--- config.mk ---
export PLATFORM = ihp-sg13g2
export DESIGN_NAME = seg_reader
export DESIGN_NICKNAME = d
export VERILOG_FILES = /design/src/rtl/seg_pkg.sv /design/src/rtl/seg_decode.sv /design/src/rtl/seg_reader.sv
export SDC_FILE = /design/constraint.sdc
export NUM_CORES = 1
export LEC_CHECK = 0
export BUFFER_PORTS_ARGS = -buffer_cell sg13g2_buf_2
export CAP_MARGIN = 20
export CORE_MARGIN = 25
export CORE_UTILIZATION = 53
export CTS_CLUSTER_DIAMETER = 30
export CTS_CLUSTER_SIZE = 7
export DETAILED_ROUTE_END_ITERATION = 12
export GPL_TIMING_DRIVEN = 0
export PLACE_DENSITY = 0.82
export SLEW_MARGIN = 40
export SYNTH_ARGS = -nofsm -noshare
export SYNTH_HDL_FRONTEND = slang
export SYNTH_SLANG_ARGS = --single-unit
--- constraint.sdc ---
create_clock -name clk -period 1.31 [get_ports clk]
set_clock_uncertainty 0.15 [all_clocks]
set_input_delay 0.131 -clock clk [delete_from_list [all_inputs] [get_ports clk]]
set_output_delay 0.131 -clock clk [all_outputs]
set_load 0.02 [all_outputs]
--- src/rtl/seg_pkg.sv ---
// ============================================================================
// Package  : seg_pkg
// Brief    : Shared seven-segment pattern constants, digit codes and helpers.
// Revision : 1.0
// ============================================================================
`default_nettype none

package seg_pkg;

    localparam int          C_NUM_DIGITS    = 4;

    localparam logic [6:0]  C_SEG_0         = 7'h6F;
    localparam logic [6:0]  C_SEG_1         = 7'h24;
    localparam logic [6:0]  C_SEG_2         = 7'h5E;
    localparam logic [6:0]  C_SEG_3         = 7'h76;
    localparam logic [6:0]  C_SEG_4         = 7'h35;
    localparam logic [6:0]  C_SEG_5         = 7'h73;
    localparam logic [6:0]  C_SEG_6         = 7'h7B;
    localparam logic [6:0]  C_SEG_7         = 7'h26;
    localparam logic [6:0]  C_SEG_8         = 7'h7F;
    localparam logic [6:0]  C_SEG_9         = 7'h77;
    localparam logic [6:0]  C_SEG_BLANK     = 7'h00;

    localparam logic [3:0]  C_DIGIT_BLANK   = 4'hA;
    localparam logic [3:0]  C_DIGIT_ILLEGAL = 4'hF;

    typedef enum logic [1:0] {
        ST_WAIT   = 2'd0,
        ST_COUNT  = 2'd1,
        ST_LOCKED = 2'd2
    } rd_state_t;

    function automatic logic is_onehot(input logic [C_NUM_DIGITS-1:0] v);
        return (v != '0) && ((v & (v - 1'b1)) == '0);
    endfunction

    function automatic logic [1:0] onehot_index(input logic [C_NUM_DIGITS-1:0] v);
        logic [1:0] idx;
        idx = '0;
        for (int i = 0; i < C_NUM_DIGITS; i++) begin
            if (v[i]) idx = 2'(i);
        end
        return idx;
    endfunction

endpackage

`default_nettype wire

--- src/rtl/seg_decode.sv ---
// ============================================================================
// Module   : seg_decode
// Brief    : Combinational seven-segment pattern to BCD digit / legality decoder.
// Options  : SEG_READER_BLANK_EN - pattern 7'h00 decodes to blank (4'hA), legal.
// Revision : 1.0
// ============================================================================
`default_nettype none

module seg_decode
    import seg_pkg::*;
(
    input  logic [6:0] seg,
    output logic [3:0] digit,
    output logic       legal
);

    always_comb begin
        digit = C_DIGIT_ILLEGAL;
        legal = 1'b0;
        case (seg)
            C_SEG_0: begin digit = 4'd0; legal = 1'b1; end
            C_SEG_1: begin digit = 4'd1; legal = 1'b1; end
            C_SEG_2: begin digit = 4'd2; legal = 1'b1; end
            C_SEG_3: begin digit = 4'd3; legal = 1'b1; end
            C_SEG_4: begin digit = 4'd4; legal = 1'b1; end
            C_SEG_5: begin digit = 4'd5; legal = 1'b1; end
            C_SEG_6: begin digit = 4'd6; legal = 1'b1; end
            C_SEG_7: begin digit = 4'd7; legal = 1'b1; end
            C_SEG_8: begin digit = 4'd8; legal = 1'b1; end
            C_SEG_9: begin digit = 4'd9; legal = 1'b1; end
`ifdef SEG_READER_BLANK_EN
            C_SEG_BLANK: begin digit = C_DIGIT_BLANK; legal = 1'b1; end
`endif
            default: begin
                digit = C_DIGIT_ILLEGAL;
                legal = 1'b0;
            end
        endcase
    end

endmodule

`default_nettype wire

--- src/rtl/seg_reader.sv ---
// ============================================================================
// Module   : seg_reader
// Brief    : Samples a multiplexed 4-digit seven-segment display and rebuilds
//            the displayed BCD number once every position has been seen stable.
// Options  : SEG_READER_BLANK_EN - accept the all-off pattern as a blank digit.
// Revision : 1.0
// ============================================================================
`default_nettype none

module seg_reader
    import seg_pkg::*;
#(
    parameter int STABLE_CYCLES = 4
) (
    input  logic        clk,
    input  logic        rst_n,
    input  logic [6:0]  seg,
    input  logic [3:0]  sel,
    output logic [15:0] num,
    output logic        valid,
    output logic        err
);

    localparam logic [7:0] C_STABLE = 8'(STABLE_CYCLES);

    logic [6:0]  r_seg_meta, r_seg_sync;
    logic [3:0]  r_sel_meta, r_sel_sync;
    logic [10:0] r_prev;
    rd_state_t   r_state;
    logic [7:0]  r_count;

    logic        r_acc;
    logic [1:0]  r_acc_slot;
    logic [3:0]  r_acc_digit;
    logic        r_acc_illegal;

    logic [15:0] r_buf;
    logic [3:0]  r_captured;
    logic        r_frame_err;

    logic [10:0] w_sample;
    logic        w_same;
    logic        w_onehot;
    logic [1:0]  w_slot;
    logic [3:0]  w_digit;
    logic        w_legal;
    logic [3:0]  w_cap_next;
    logic [15:0] w_frame;

    // Pins are asynchronous to clk; nothing downstream looks at the raw inputs.
    always_ff @(posedge clk or negedge rst_n) begin
        if (!rst_n) begin
            r_seg_meta <= '0;
            r_seg_sync <= '0;
            r_sel_meta <= '0;
            r_sel_sync <= '0;
        end else begin
            r_seg_meta <= seg;
            r_seg_sync <= r_seg_meta;
            r_sel_meta <= sel;
            r_sel_sync <= r_sel_meta;
        end
    end

    assign w_sample = {r_sel_sync, r_seg_sync};
    assign w_same   = (w_sample == r_prev);
    assign w_onehot = is_onehot(r_sel_sync);
    assign w_slot   = onehot_index(r_sel_sync);

    seg_decode u_decode (
        .seg   (r_seg_sync),
        .digit (w_digit),
        .legal (w_legal)
    );

    always_ff @(posedge clk or negedge rst_n) begin
        if (!rst_n) begin
            r_state       <= ST_WAIT;
            r_count       <= '0;
            r_prev        <= '0;
            r_acc         <= 1'b0;
            r_acc_slot    <= '0;
            r_acc_digit   <= '0;
            r_acc_illegal <= 1'b0;
        end else begin
            r_prev <= w_sample;
            r_acc  <= 1'b0;
            case (r_state)
                ST_WAIT: begin
                    if (w_onehot) begin
                        r_state <= ST_COUNT;
                        r_count <= 8'd1;
                    end
                end
                ST_COUNT: begin
                    if (w_same) begin
                        if (r_count + 8'd1 == C_STABLE) begin
                            r_state       <= ST_LOCKED;
                            r_count       <= C_STABLE;
                            r_acc         <= 1'b1;
                            r_acc_slot    <= w_slot;
                            r_acc_digit   <= w_digit;
                            r_acc_illegal <= ~w_legal;
                        end else begin
                            r_count <= r_count + 8'd1;
                        end
                    end else if (w_onehot) begin
                        r_count <= 8'd1;
                    end else begin
                        r_state <= ST_WAIT;
                        r_count <= '0;
                    end
                end
                ST_LOCKED: begin
                    // Stay locked for the rest of this dwell so it is accepted once.
                    if (!w_same) begin
                        if (w_onehot) begin
                            r_state <= ST_COUNT;
                            r_count <= 8'd1;
                        end else begin
                            r_state <= ST_WAIT;
                            r_count <= '0;
                        end
                    end
                end
                default: begin
                    r_state <= ST_WAIT;
                    r_count <= '0;
                end
            endcase
        end
    end

    always_comb begin
        w_cap_next = r_captured | (4'b0001 << r_acc_slot);
        w_frame    = r_buf;
        w_frame[{r_acc_slot, 2'b00} +: 4] = r_acc_digit;
    end

    always_ff @(posedge clk or negedge rst_n) begin
        if (!rst_n) begin
            r_buf       <= '0;
            r_captured  <= '0;
            r_frame_err <= 1'b0;
            num         <= '0;
            valid       <= 1'b0;
            err         <= 1'b0;
        end else begin
            valid <= 1'b0;
            if (r_acc) begin
                r_buf <= w_frame;
                if (&w_cap_next) begin
                    num         <= w_frame;
                    valid       <= 1'b1;
                    err         <= r_frame_err | r_acc_illegal;
                    r_captured  <= '0;
                    r_frame_err <= 1'b0;
                end else begin
                    r_captured  <= w_cap_next;
                    r_frame_err <= r_frame_err | r_acc_illegal;
                end
            end
        end
    end

endmodule

`default_nettype wire

==> results of run 1 <==
logic make-up (layout without fill, tap and decap cells):
logic type | after synthesis | in the layout
multiplexers | 59 | 59
AO/OA/AOI/OAI | 40 | 40
AND/OR/NAND/NOR | 68 | 68
flip-flops | 90 | 90
XOR/XNOR | 20 | 20
buffers and inverters | 22 | 154
Yosys cell counts (all sizes together):
cell type	number
nand4	3
nor3	5
and2	5
dfrbpq	90
nand2b	4
nand3b	1
buf	8
nand3	6
nor2	9
xnor2	6
nor4	4
nor2b	3
a221oi	2
or4	1
or3	1
or2	6
a21oi	8
o21ai	13
and3	2
and4	2
a22oi	11
xor2	14
inv	14
nand2	16
a21o	6
mux2	59
state kept, by name, indices dropped and copies added (netlist names), 2 cells and up:
register	cells
r_seg_meta	7
num	16
r_captured	4
r_acc_digit	4
r_seg_sync	7
r_state	2
r_buf	16
r_sel_meta	4
r_count	8
r_sel_sync	4
r_acc_slot	2
r_prev	11
cell type report:
cell class,instances,share of cell area
flip-flops and latches,90,0.503
multi-input cells,187,0.285
repair buffers,110,0.138
clock buffers,17,0.0445
plain buffers,7,0.0165
inverters,14,0.00865
clock inverters,6,0.00371
per-stage QoR:
stage | TNS, ps | cell area [um2] | util | cells
CTS | -584 | 8500 | 0.653 | 412
finish | -296 | 8810 | 0.677 | 431
global route | -2600 | 8810 | 0.677 | 431
global placement | -24980 | 7330 | 0.563 | 329
detailed placement | -7050 | 7500 | 0.577 | 353
floorplan | 0 | 7050 | - | 299
worst max-delay path, stage by stage, from the launching register on:
cell	delay, ps
dfrbpq_1	210
buf_8	90
buf_2	110
nor2b_2	140
and3_1	150
a221oi_1	50
buf_2	120
a21o_1	110
mux2_1	110
final timing paths:
check / start / end / slack (ps) / cells past startpoint
setup / recovery: r_seg_sync[2] / r_acc_digit[1] / -50 / 8
hold / removal: r_sel_meta[1] / r_sel_sync[1] / 40 / 0
setup reg to reg: r_seg_sync[2] / r_acc_digit[1] / -50 / 8
hold reg to reg: r_sel_meta[1] / r_sel_sync[1] / 40 / 0
max in group asynchronous: rst_n / r_sel_meta[2] / 160 / 5
min in group asynchronous: rst_n / r_prev[6] / 340 / 3
routing by layer:
layer	global-route usage	share of wire
Metal5	0	0.0017
Metal4	0	0.028
Metal3	0.0853	0.41
Metal2	0.156	0.56
where the power goes:
group / switching, uW / internal (uW)
Sequential: 31.6 / 3750
Clock: 686 / 936
Combinational: 111 / 110
what timing repair did:
item,4_1_cts,5_1_grt
endpoints found under the hold margin,13,0
setup buffers,24,23
pin swaps,16,19
setup endpoints to repair,37,42
resized for setup,28,24
hold buffers,12,0
==> results.md, run 1 <==
- Critical path class: flop to flop
- GRT Total Usage: 0.0582
- Sequential share of the synthesized area: 0.625
- Share of the synthesized area in the top cell type: 0.625
- Row count: 30
- Slew at the pin closest to its max-slew limit: between 200 and 300 ps
- Initial Utilization: 0.542
- Number of nets with antenna violations after detailed routing: 0
- Avg Cell Area, Syn: around 24 um2
- Leak: 0.343 uW
- Worst Path Required: about 1400 ps
- 1st-pass router iterations: 4
- Top cells by area, synth: dfrbpq_1 (63%), mux2_1 (15%), xor2_1 (2.9%), a22oi_1 (1.7%), o21ai_1 (1.7%)
- Layout area overhead: 24.8%
- Chip Width: approximately 170 um
- Root buffer cell: buf_4
- Post-synthesis mux area share: 0.152
- Mapped Area: slightly above 0.007 mm2
- Metal4 wire length: roughly 320 um
- Crit path DAT: 1440 ps
- Hold Crit Class: flop to flop
- Fmax: about 730 MHz
- Setup slack after layout: -52.0 ps
- Core footprint: roughly 0.013 mm2
- Max-cap violations: 0
- Antenna violations before repair: 0
- Largest net degree at the start of global routing: 17
- Worst skew pair latency: 340 ps
- Crit path time final: about 1400 ps
- Synthesized flop and latch total: 90
- Area of the multi-input gates: between 0.002 and 0.003 mm2
- Simple-gate share of the synthesized area: 0.0929
- Compound-Gate Fraction of Synth Area: 0.0588
- Clk buf depth: 2
- Buffers on Ports: 30
- Crit path capture type: flop
- Warnings, synthesis: 1
- Commonest non-fill, non-tap cells in the layout: dfrbpq_1 (78), mux2_1 (59), buf_1 (53)
- WL per Instance: approximately 27 um
- Worst setup SP type: flop
- Clock H-tree levels: 4
- Residual DRC: 0
- Cell Pwr Density: roughly 640 mW/mm2
- Vias/cell: ~6.3
- Max-fanout violation count: 1
- Final setup violation count: 27
- DRT iter0 DRCs: 152
- Cells after Synth: ~300
- Final Hold Viols: 0
- Yosys top cell by area: dfrbpq_1
- Vias in the first global route: 2749
- WL final: around 12 mm
- Wire length on Metal3: 4.73 mm
- Largest fanout on the critical path: 8
- # nets final: between 400 and 500
- Clock slew at reported path FFs: 40 ps
- Slew Viols, Final: 0
- Failing checks: fanout limit, setup timing
- Overflow left after global routing: 0
- Hold WS: about 44 ps
- Distinct cells, synth: 31
- Register area: 0.00443 mm2
- Combinational family with the most area after synthesis: multiplexers
- Fraction of layout cells with a size suffix above 1: 0.232
- Final critical-path share of the clock period: 1.04
- Io pins: 31
- WL Metal2: ~6.5 mm
- Max-slew headroom: 0.880
- Total CTS buffers: 17
- Die Y: between 150 and 200 um
- Die area: between 0.02 and 0.03 mm2
- Max IR drop VDD: 0.00599 V
- Filler cells: between 500 and 600
- Diode count: 0
- Outcome: finished with violations
- Most common library cell in the layout ignoring fill and taps: dfrbpq_1
- CTS tree: built
- RSZ-0062 raised after global routing: true
- First-pass GRT wire length: roughly 18 mm
- Worst slack, placed: -298 ps
- Dpl hpwl: 7.15 mm
- CTS sink cnt: 90
- Via Count: 2698
- Gp weighted congestion: ~0.46
- Syn_nets: 312
- Xor/xnor cell area share of the yosys netlist: 0.0412
- Power Total: 5620 uW
- Tap Count: 0
No activity file was read; power rests on OpenSTA's default activity.
==> run 2: changes to the inputs <==
ABC_AREA = 1   (was unset)
CAP_MARGIN = unset   (was 20)
CORE_ASPECT_RATIO = 1.1   (was unset)
==> results.md, run 2 <==
- # nets final: approximately 520
- Commonest non-fill, non-tap cells in the layout: dfrbpq_1 (76), buf_1 (66), nand2_1 (59)
- Gp weighted congestion: 0.473
- Leak: about 0.31 uW
- Number of nets with antenna violations after detailed routing: 0
- Largest fanout on the critical path: 8
- Failing checks: fanout limit, setup timing
- Outcome: finished with violations
- WL Metal2: ~7 mm
- Top cells by area, synth: dfrbpq_1 (63%), nand2_1 (7.7%), o21ai_1 (5.2%), nor2_1 (4.9%), a21oi_2 (3.3%)
- Hold Crit Class: flop to flop
- Share of the synthesized area in the top cell type: 0.634
- Fmax: roughly 730 MHz
- Post-synthesis mux area share: 0
- RSZ-0062 raised after global routing: true
- Metal4 wire length: 683 um
- Io pins: 31
- GRT Total Usage: 0.0593
- Wire length on Metal3: about 4.8 mm
- WL final: 12.3 mm
- Slew at the pin closest to its max-slew limit: about 250 ps
- Root buffer cell: buf_4
- Top FF cell, synth: dfrbpq_1
- Fraction of layout cells with a size suffix above 1: 0.309
- Die Y: approximately 170 um
- Largest regs: num: 16 flops, r_buf: 16 flops, r_prev: 11 flops
- Largest net degree at the start of global routing: 17
- Max-slew headroom: 0.901
- Setup slack after layout: -66.7 ps
- Residual DRC: 0
- Final setup violation count: 20
- CTS tree: built
- DRT iter0 DRCs: ~230
- CP cell instances: inv_4 -> nor2_2 -> buf_8 -> o21ai_1 -> nor4_2 -> buf_8 -> buf_16 -> buf_16 -> o21ai_1 -> o21ai_1
- Placed cell area: between 0.007 and 0.008 mm2
- Fin cells: 524
- Core footprint: 0.0127 mm2
- WL per Instance: between 20 and 25 um
- Worst setup SP type: flop
- CP most frequent cell: o21ai_1
- 1st-pass router iterations: 4
- Cells after Synth: roughly 370
- Vias in the first global route: ~3000
- Clk buf depth: 2
- First-pass GRT wire length: 18.6 mm
- Overflow left after global routing: 0
- Inst Count DP: roughly 440
- Syn_nets: roughly 390
- Critical path class: flop to flop
- Antenna violations before repair: 0
- Total CTS buffers: 17
- Distinct cells, synth: 24
- Max-cap violations: 0
- Clock slew at reported path FFs: 40 ps
- Slowest cell on crit path: dfrbpq_2
- Cell Pwr Density: roughly 660 mW/mm2
- Clock H-tree levels: 4
- Crit path time final: ~1400 ps
- Xor/xnor cell area share of the yosys netlist: 0.0334
- Post-route cell area: just over 0.009 mm2
- Slew Viols, Final: 0
- Chip Width: 159 um
- Warnings, synthesis: 1
- Max-fanout violation count: 1
- Synthesized flop and latch total: 90
- Yosys top cell by area: dfrbpq_1
- Worst Path Required: around 1400 ps
- Max IR drop VDD: 0.0112 V
- Die area: about 0.027 mm2
- Most frequent cell after synthesis: dfrbpq_1
- Vias/cell: ~6
- Simple-gate share of the synthesized area: 0.176
- Tap Count: 0
- Row count: 31
- Final critical-path share of the clock period: 1.05
- Combinational family with the most area after synthesis: simple AND/OR/NAND/NOR gates
- CTS sink cnt: 90
- Crit path capture type: flop
- Crit path DAT: about 1400 ps
- Compound-Gate Fraction of Synth Area: 0.114
- Diode count: 0
- CP peak stage delay: ~220 ps
- Via Count: roughly 3100
- Worst slack, placed: -436 ps
- Buffers on Ports: 30
- Synth top cells by count: dfrbpq_1 (90), nand2_1 (74), nor2_1 (47), o21ai_1 (40), inv_1 (28)
- Dpl hpwl: 7.58 mm
- Most common library cell in the layout ignoring fill and taps: dfrbpq_1
- Final Hold Viols: 0
- Worst skew pair latency: 330 ps
- Sequential share of the synthesized area: 0.634
- Avg Cell Area, Syn: roughly 19 um2
- Layout area overhead: 30.3%
- Mapped Area: about 0.0070 mm2
- Initial Utilization: 0.547
- Hold WS: around 43 ps
## run 2: cell count changes in the layout (fill, tap and decap cells not counted), moves of 11 or more
cell     before  now
nand2_1      14   59
xor2_1       14    3
a21oi_2       4   19
nor2_1        5   24
a22oi_1      11    0
nand2_2       2   16
a21oi_1       4   16
mux2_1       59    0
buf_1        53   66
o21ai_1      13   40
nor2_2        4   28
## run 2: through the flow
| stage | power, uW | TNS [ps] | util |
|---|---|---|---|
| 2_1_floorplan | 4020 | -63.4 | - |
| 3_3_place_gp | 4100 | -25100 | 0.569 |
| 3_5_place_dp | 4130 | -11440 | 0.587 |
| 4_1_cts | 5890 | -180 | 0.681 |
| 5_1_grt | 6160 | -3060 | 0.712 |
| 6_report | 5980 | -817 | 0.712 |
## run 2: critical path: cells and delay by family (launching register included)
family | cells | cell delay (ps)
compound gates | 3 | 180
buf+inv | 5 | 420
flops | 1 | 220
simple gates | 2 | 290
## run 2: final cells by class
cell class | instances | area, um2
buffer | 6 | 169
clock buffer | 26 | 457
clock inverter | 6 | 32.7
fill | 531 | 3660
inverter | 29 | 181
multi-input combinational | 248 | 2430
sequential | 90 | 4430
timing repair buffer | 119 | 1350
## run 2: report_power, final
part	switching, uW	internal, uW
registers	46.2	3800
clock network	695	1010
logic	212	211
## run 2: timing repair
item                                   in CTS  in global routing
pin swaps                                   6                 21
setup endpoints to repair                  41                 43
endpoints found under the hold margin      11                  0
hold buffers                               11                  0
setup buffers                              27                 24
resized for setup                          63                 49
## run 2: cells by family (layout without fill, tap and decap cells)
| logic type | count (synthesis) | in the layout |
|---|---|---|
| simple gates | 155 | 155 |
| flops | 90 | 90 |
| compound gates | 77 | 77 |
| buf+inv | 36 | 186 |
| xor+xnor | 16 | 16 |
## run 2: routing by layer
metal | share of wire | GRT usage | up-vias
Metal3 | 0.39 | 0.0831 | 110
Metal2 | 0.56 | 0.163 | 1377
Metal5 | 0 | 0 | -
Metal4 | 0.056 | 0.00101 | 0
Metal1 | - | - | 1586
## run 2: final timing paths
check	from	to	slack, ps	cells past startpoint
worst min-delay path	r_seg_meta[6]	r_seg_sync[6]	40	0
max in group asynchronous	rst_n	r_buf[7]	510	4
min in group asynchronous	rst_n	r_prev[6]	130	3
worst max-delay path	r_acc_slot[1]	err	-70	10
worst max register to register	r_acc_slot[1]	err	-70	10
worst min register to register	r_seg_meta[6]	r_seg_sync[6]	40	0
==> run 3: changes to the inputs <==
CORE_UTILIZATION = 60   (was 53)
PLACE_DENSITY = 0.87   (was 0.82)
clock period = 1.6 ns   (was 1.31 ns; I/O delays follow)
==> results.md, run 3 (synthesis gave the netlist of run 2 again) <==
- Slew Viols, Final: 0
- Crit path DAT: approximately 1600 ps
- Io pins: 31
- R2R cell count: 9
- Hold path start: r_seg_meta[2]
- Crit path buffers/inverters: 5
- Power Total: 4680 uW
- Antenna violations before repair: 0
- Launching point of the worst reg2reg path: r_acc_slot[1]
- Switching share of power: 0.152
- P_sw: just over 700 uW
- Post-route cell area: around 0.008 mm2
- CTS tree: built
- Max-fanout violation count: 1
- WHS Endpoint: r_seg_sync[2]
- Vias/cell: roughly 5.8
- Leak: about 0.25 uW
- Final critical-path share of the clock period: 0.931
- Hold Crit Class: flop to flop
- Max-slew headroom: 0.902
- Comb power frac: 0.049
- CP peak stage delay: ~220 ps
- Commonest non-fill, non-tap cells in the layout: dfrbpq_1 (88), nand2_1 (74), nor2_1 (47)
- First-pass GRT wire length: between 15 and 20 mm
- Final setup violation count: 0
- WL per Instance: ~22 um
- Fraction of layout cells with a size suffix above 1: 0.188
- Fmax: 671 MHz
- # nets final: approximately 480
- Gp weighted congestion: approximately 0.47
- RSZ-0062 raised after global routing: false
- Die area: around 0.025 mm2
- Root buffer cell: buf_4
- Largest net degree at the start of global routing: 17
- Buffers on Ports: 30
- Crit path capture type: flop
- Hold path depth: 0
- Slowest cell on crit path: dfrbpq_2
- GRT Total Usage: 0.0588
- Core footprint: approximately 0.011 mm2
- CTS sink cnt: 90
- Max IR drop VDD: 0.00851 V
- CP cell instances: inv_1 -> nor2_2 -> buf_2 -> o21ai_1 -> nor4_2 -> buf_8 -> buf_8 -> buf_2 -> a21oi_2
- Worst Path Required: about 1700 ps
- Critical path class: flop to flop
- R2R setup slack: around 110 ps
- Residual DRC: 0
- Crit path time final: between 1000 and 1500 ps
- FF-to-FF End: num[11]
- Cell Pwr Density: 578 mW/mm2
- Chip Width: 153 um
- Vias in the first global route: approximately 2700
- Outcome: finished with violations
- Largest regs: num: 16 flops, r_buf: 16 flops, r_prev: 11 flops
- Largest fanout on the critical path: 8
- Clock network power share: 0.281
- Slew at the pin closest to its max-slew limit: 246 ps
- Hold WS: 43.7 ps
- Layout area overhead: 16.4%
- Worst setup SP type: flop
- Die Y: 163 um
- DRT iter0 DRCs: ~190
- Tap Count: 0
- Most common library cell in the layout ignoring fill and taps: dfrbpq_1
- Overflow left after global routing: 0
- Failing checks: fanout limit
- Via Count: 2727
- Family with the most delay on the worst path: buffers and inverters
- 1st-pass router iterations: 4
- Placed cell area: 0.00743 mm2
- Final Hold Viols: 0
- Register share of total power: 0.670
- Initial Utilization: 0.623
- Clock slew at reported path FFs: 40 ps
- Worst skew pair latency: around 330 ps
- Number of nets with antenna violations after detailed routing: 0
- Total CTS buffers: 17
- Diode count: 0
- Clk buf depth: 2
- Max-cap violations: 0
- Dpl hpwl: approximately 7.4 mm
- Internal: ~4000 uW
- Row count: 29
- WL final: around 10 mm
- Clock H-tree levels: 4
run 3: cell types whose count changed in the layout (fill, tap and decap cells not counted), moves of 15 or more:
cell / change
buf_1: -42
nor2_2: -23
nand2_1: +15
nand2_2: -15
nor2_1: +23
run 3: how the worst max path moves through the flow:
stage          depth (start not counted)     startpoint             to
3_3_place_gp                           1          rst_n  r_acc_illegal
3_5_place_dp                           8  r_acc_slot[1]         num[5]
6_report                               9  r_acc_slot[1]        num[11]
4_1_cts                               10  r_acc_slot[1]            err
5_1_grt                               10  r_seg_sync[3]     r_count[6]
2_1_floorplan                          7  r_acc_slot[1]        num[10]
run 3: power by group through the flow:
| stage | Sequential [uW] | Combinational [uW] | Clock (uW) |
|---|---|---|---|
| 2_1_floorplan | 3160 | 134 | 0 |
| 3_3_place_gp | 3170 | 188 | 0 |
| 3_5_place_dp | 3170 | 212 | 0 |
| 4_1_cts | 3140 | 230 | 1340 |
| 5_1_grt | 3140 | 260 | 1420 |
| 6_report | 3140 | 229 | 1310 |
run 3: stage by stage:
step,util,instances,worst slack (ps),TNS (ps)
6_report,0.725,469,110,0
5_1_grt,0.725,469,1.85,0
4_1_cts,0.724,469,7.69,0
3_5_place_dp,0.666,433,-170,-2710
3_3_place_gp,0.648,404,3.74,0
2_1_floorplan,-,374,273,0
run 3: per-layer routing:
layer | share of wire | global-route usage | vias up | wire length [um]
Metal1 | - | - | 1479 | -
Metal2 | 0.56 | 0.158 | 1196 | 5710
Metal3 | 0.41 | 0.0861 | 52 | 4230
Metal4 | 0.030 | 0.000369 | 0 | 309
Metal5 | 0 | 0 | - | 0
run 3: timing repair:
action,in CTS,in global routing
hold buffers,11,0
pin swaps,1,0
endpoints found under the hold margin,11,0
setup endpoints to repair,24,27
setup buffers,2,0
resized for setup,2,8
run 3: cell type report:
cell class,count,area (um2)
flip-flops and latches,90,4410
fillers,475,3070
multi-input cells,248,2250
repair buffers,72,706
clock buffers,17,392
inverters,29,160
plain buffers,7,134
clock inverters,6,32.7
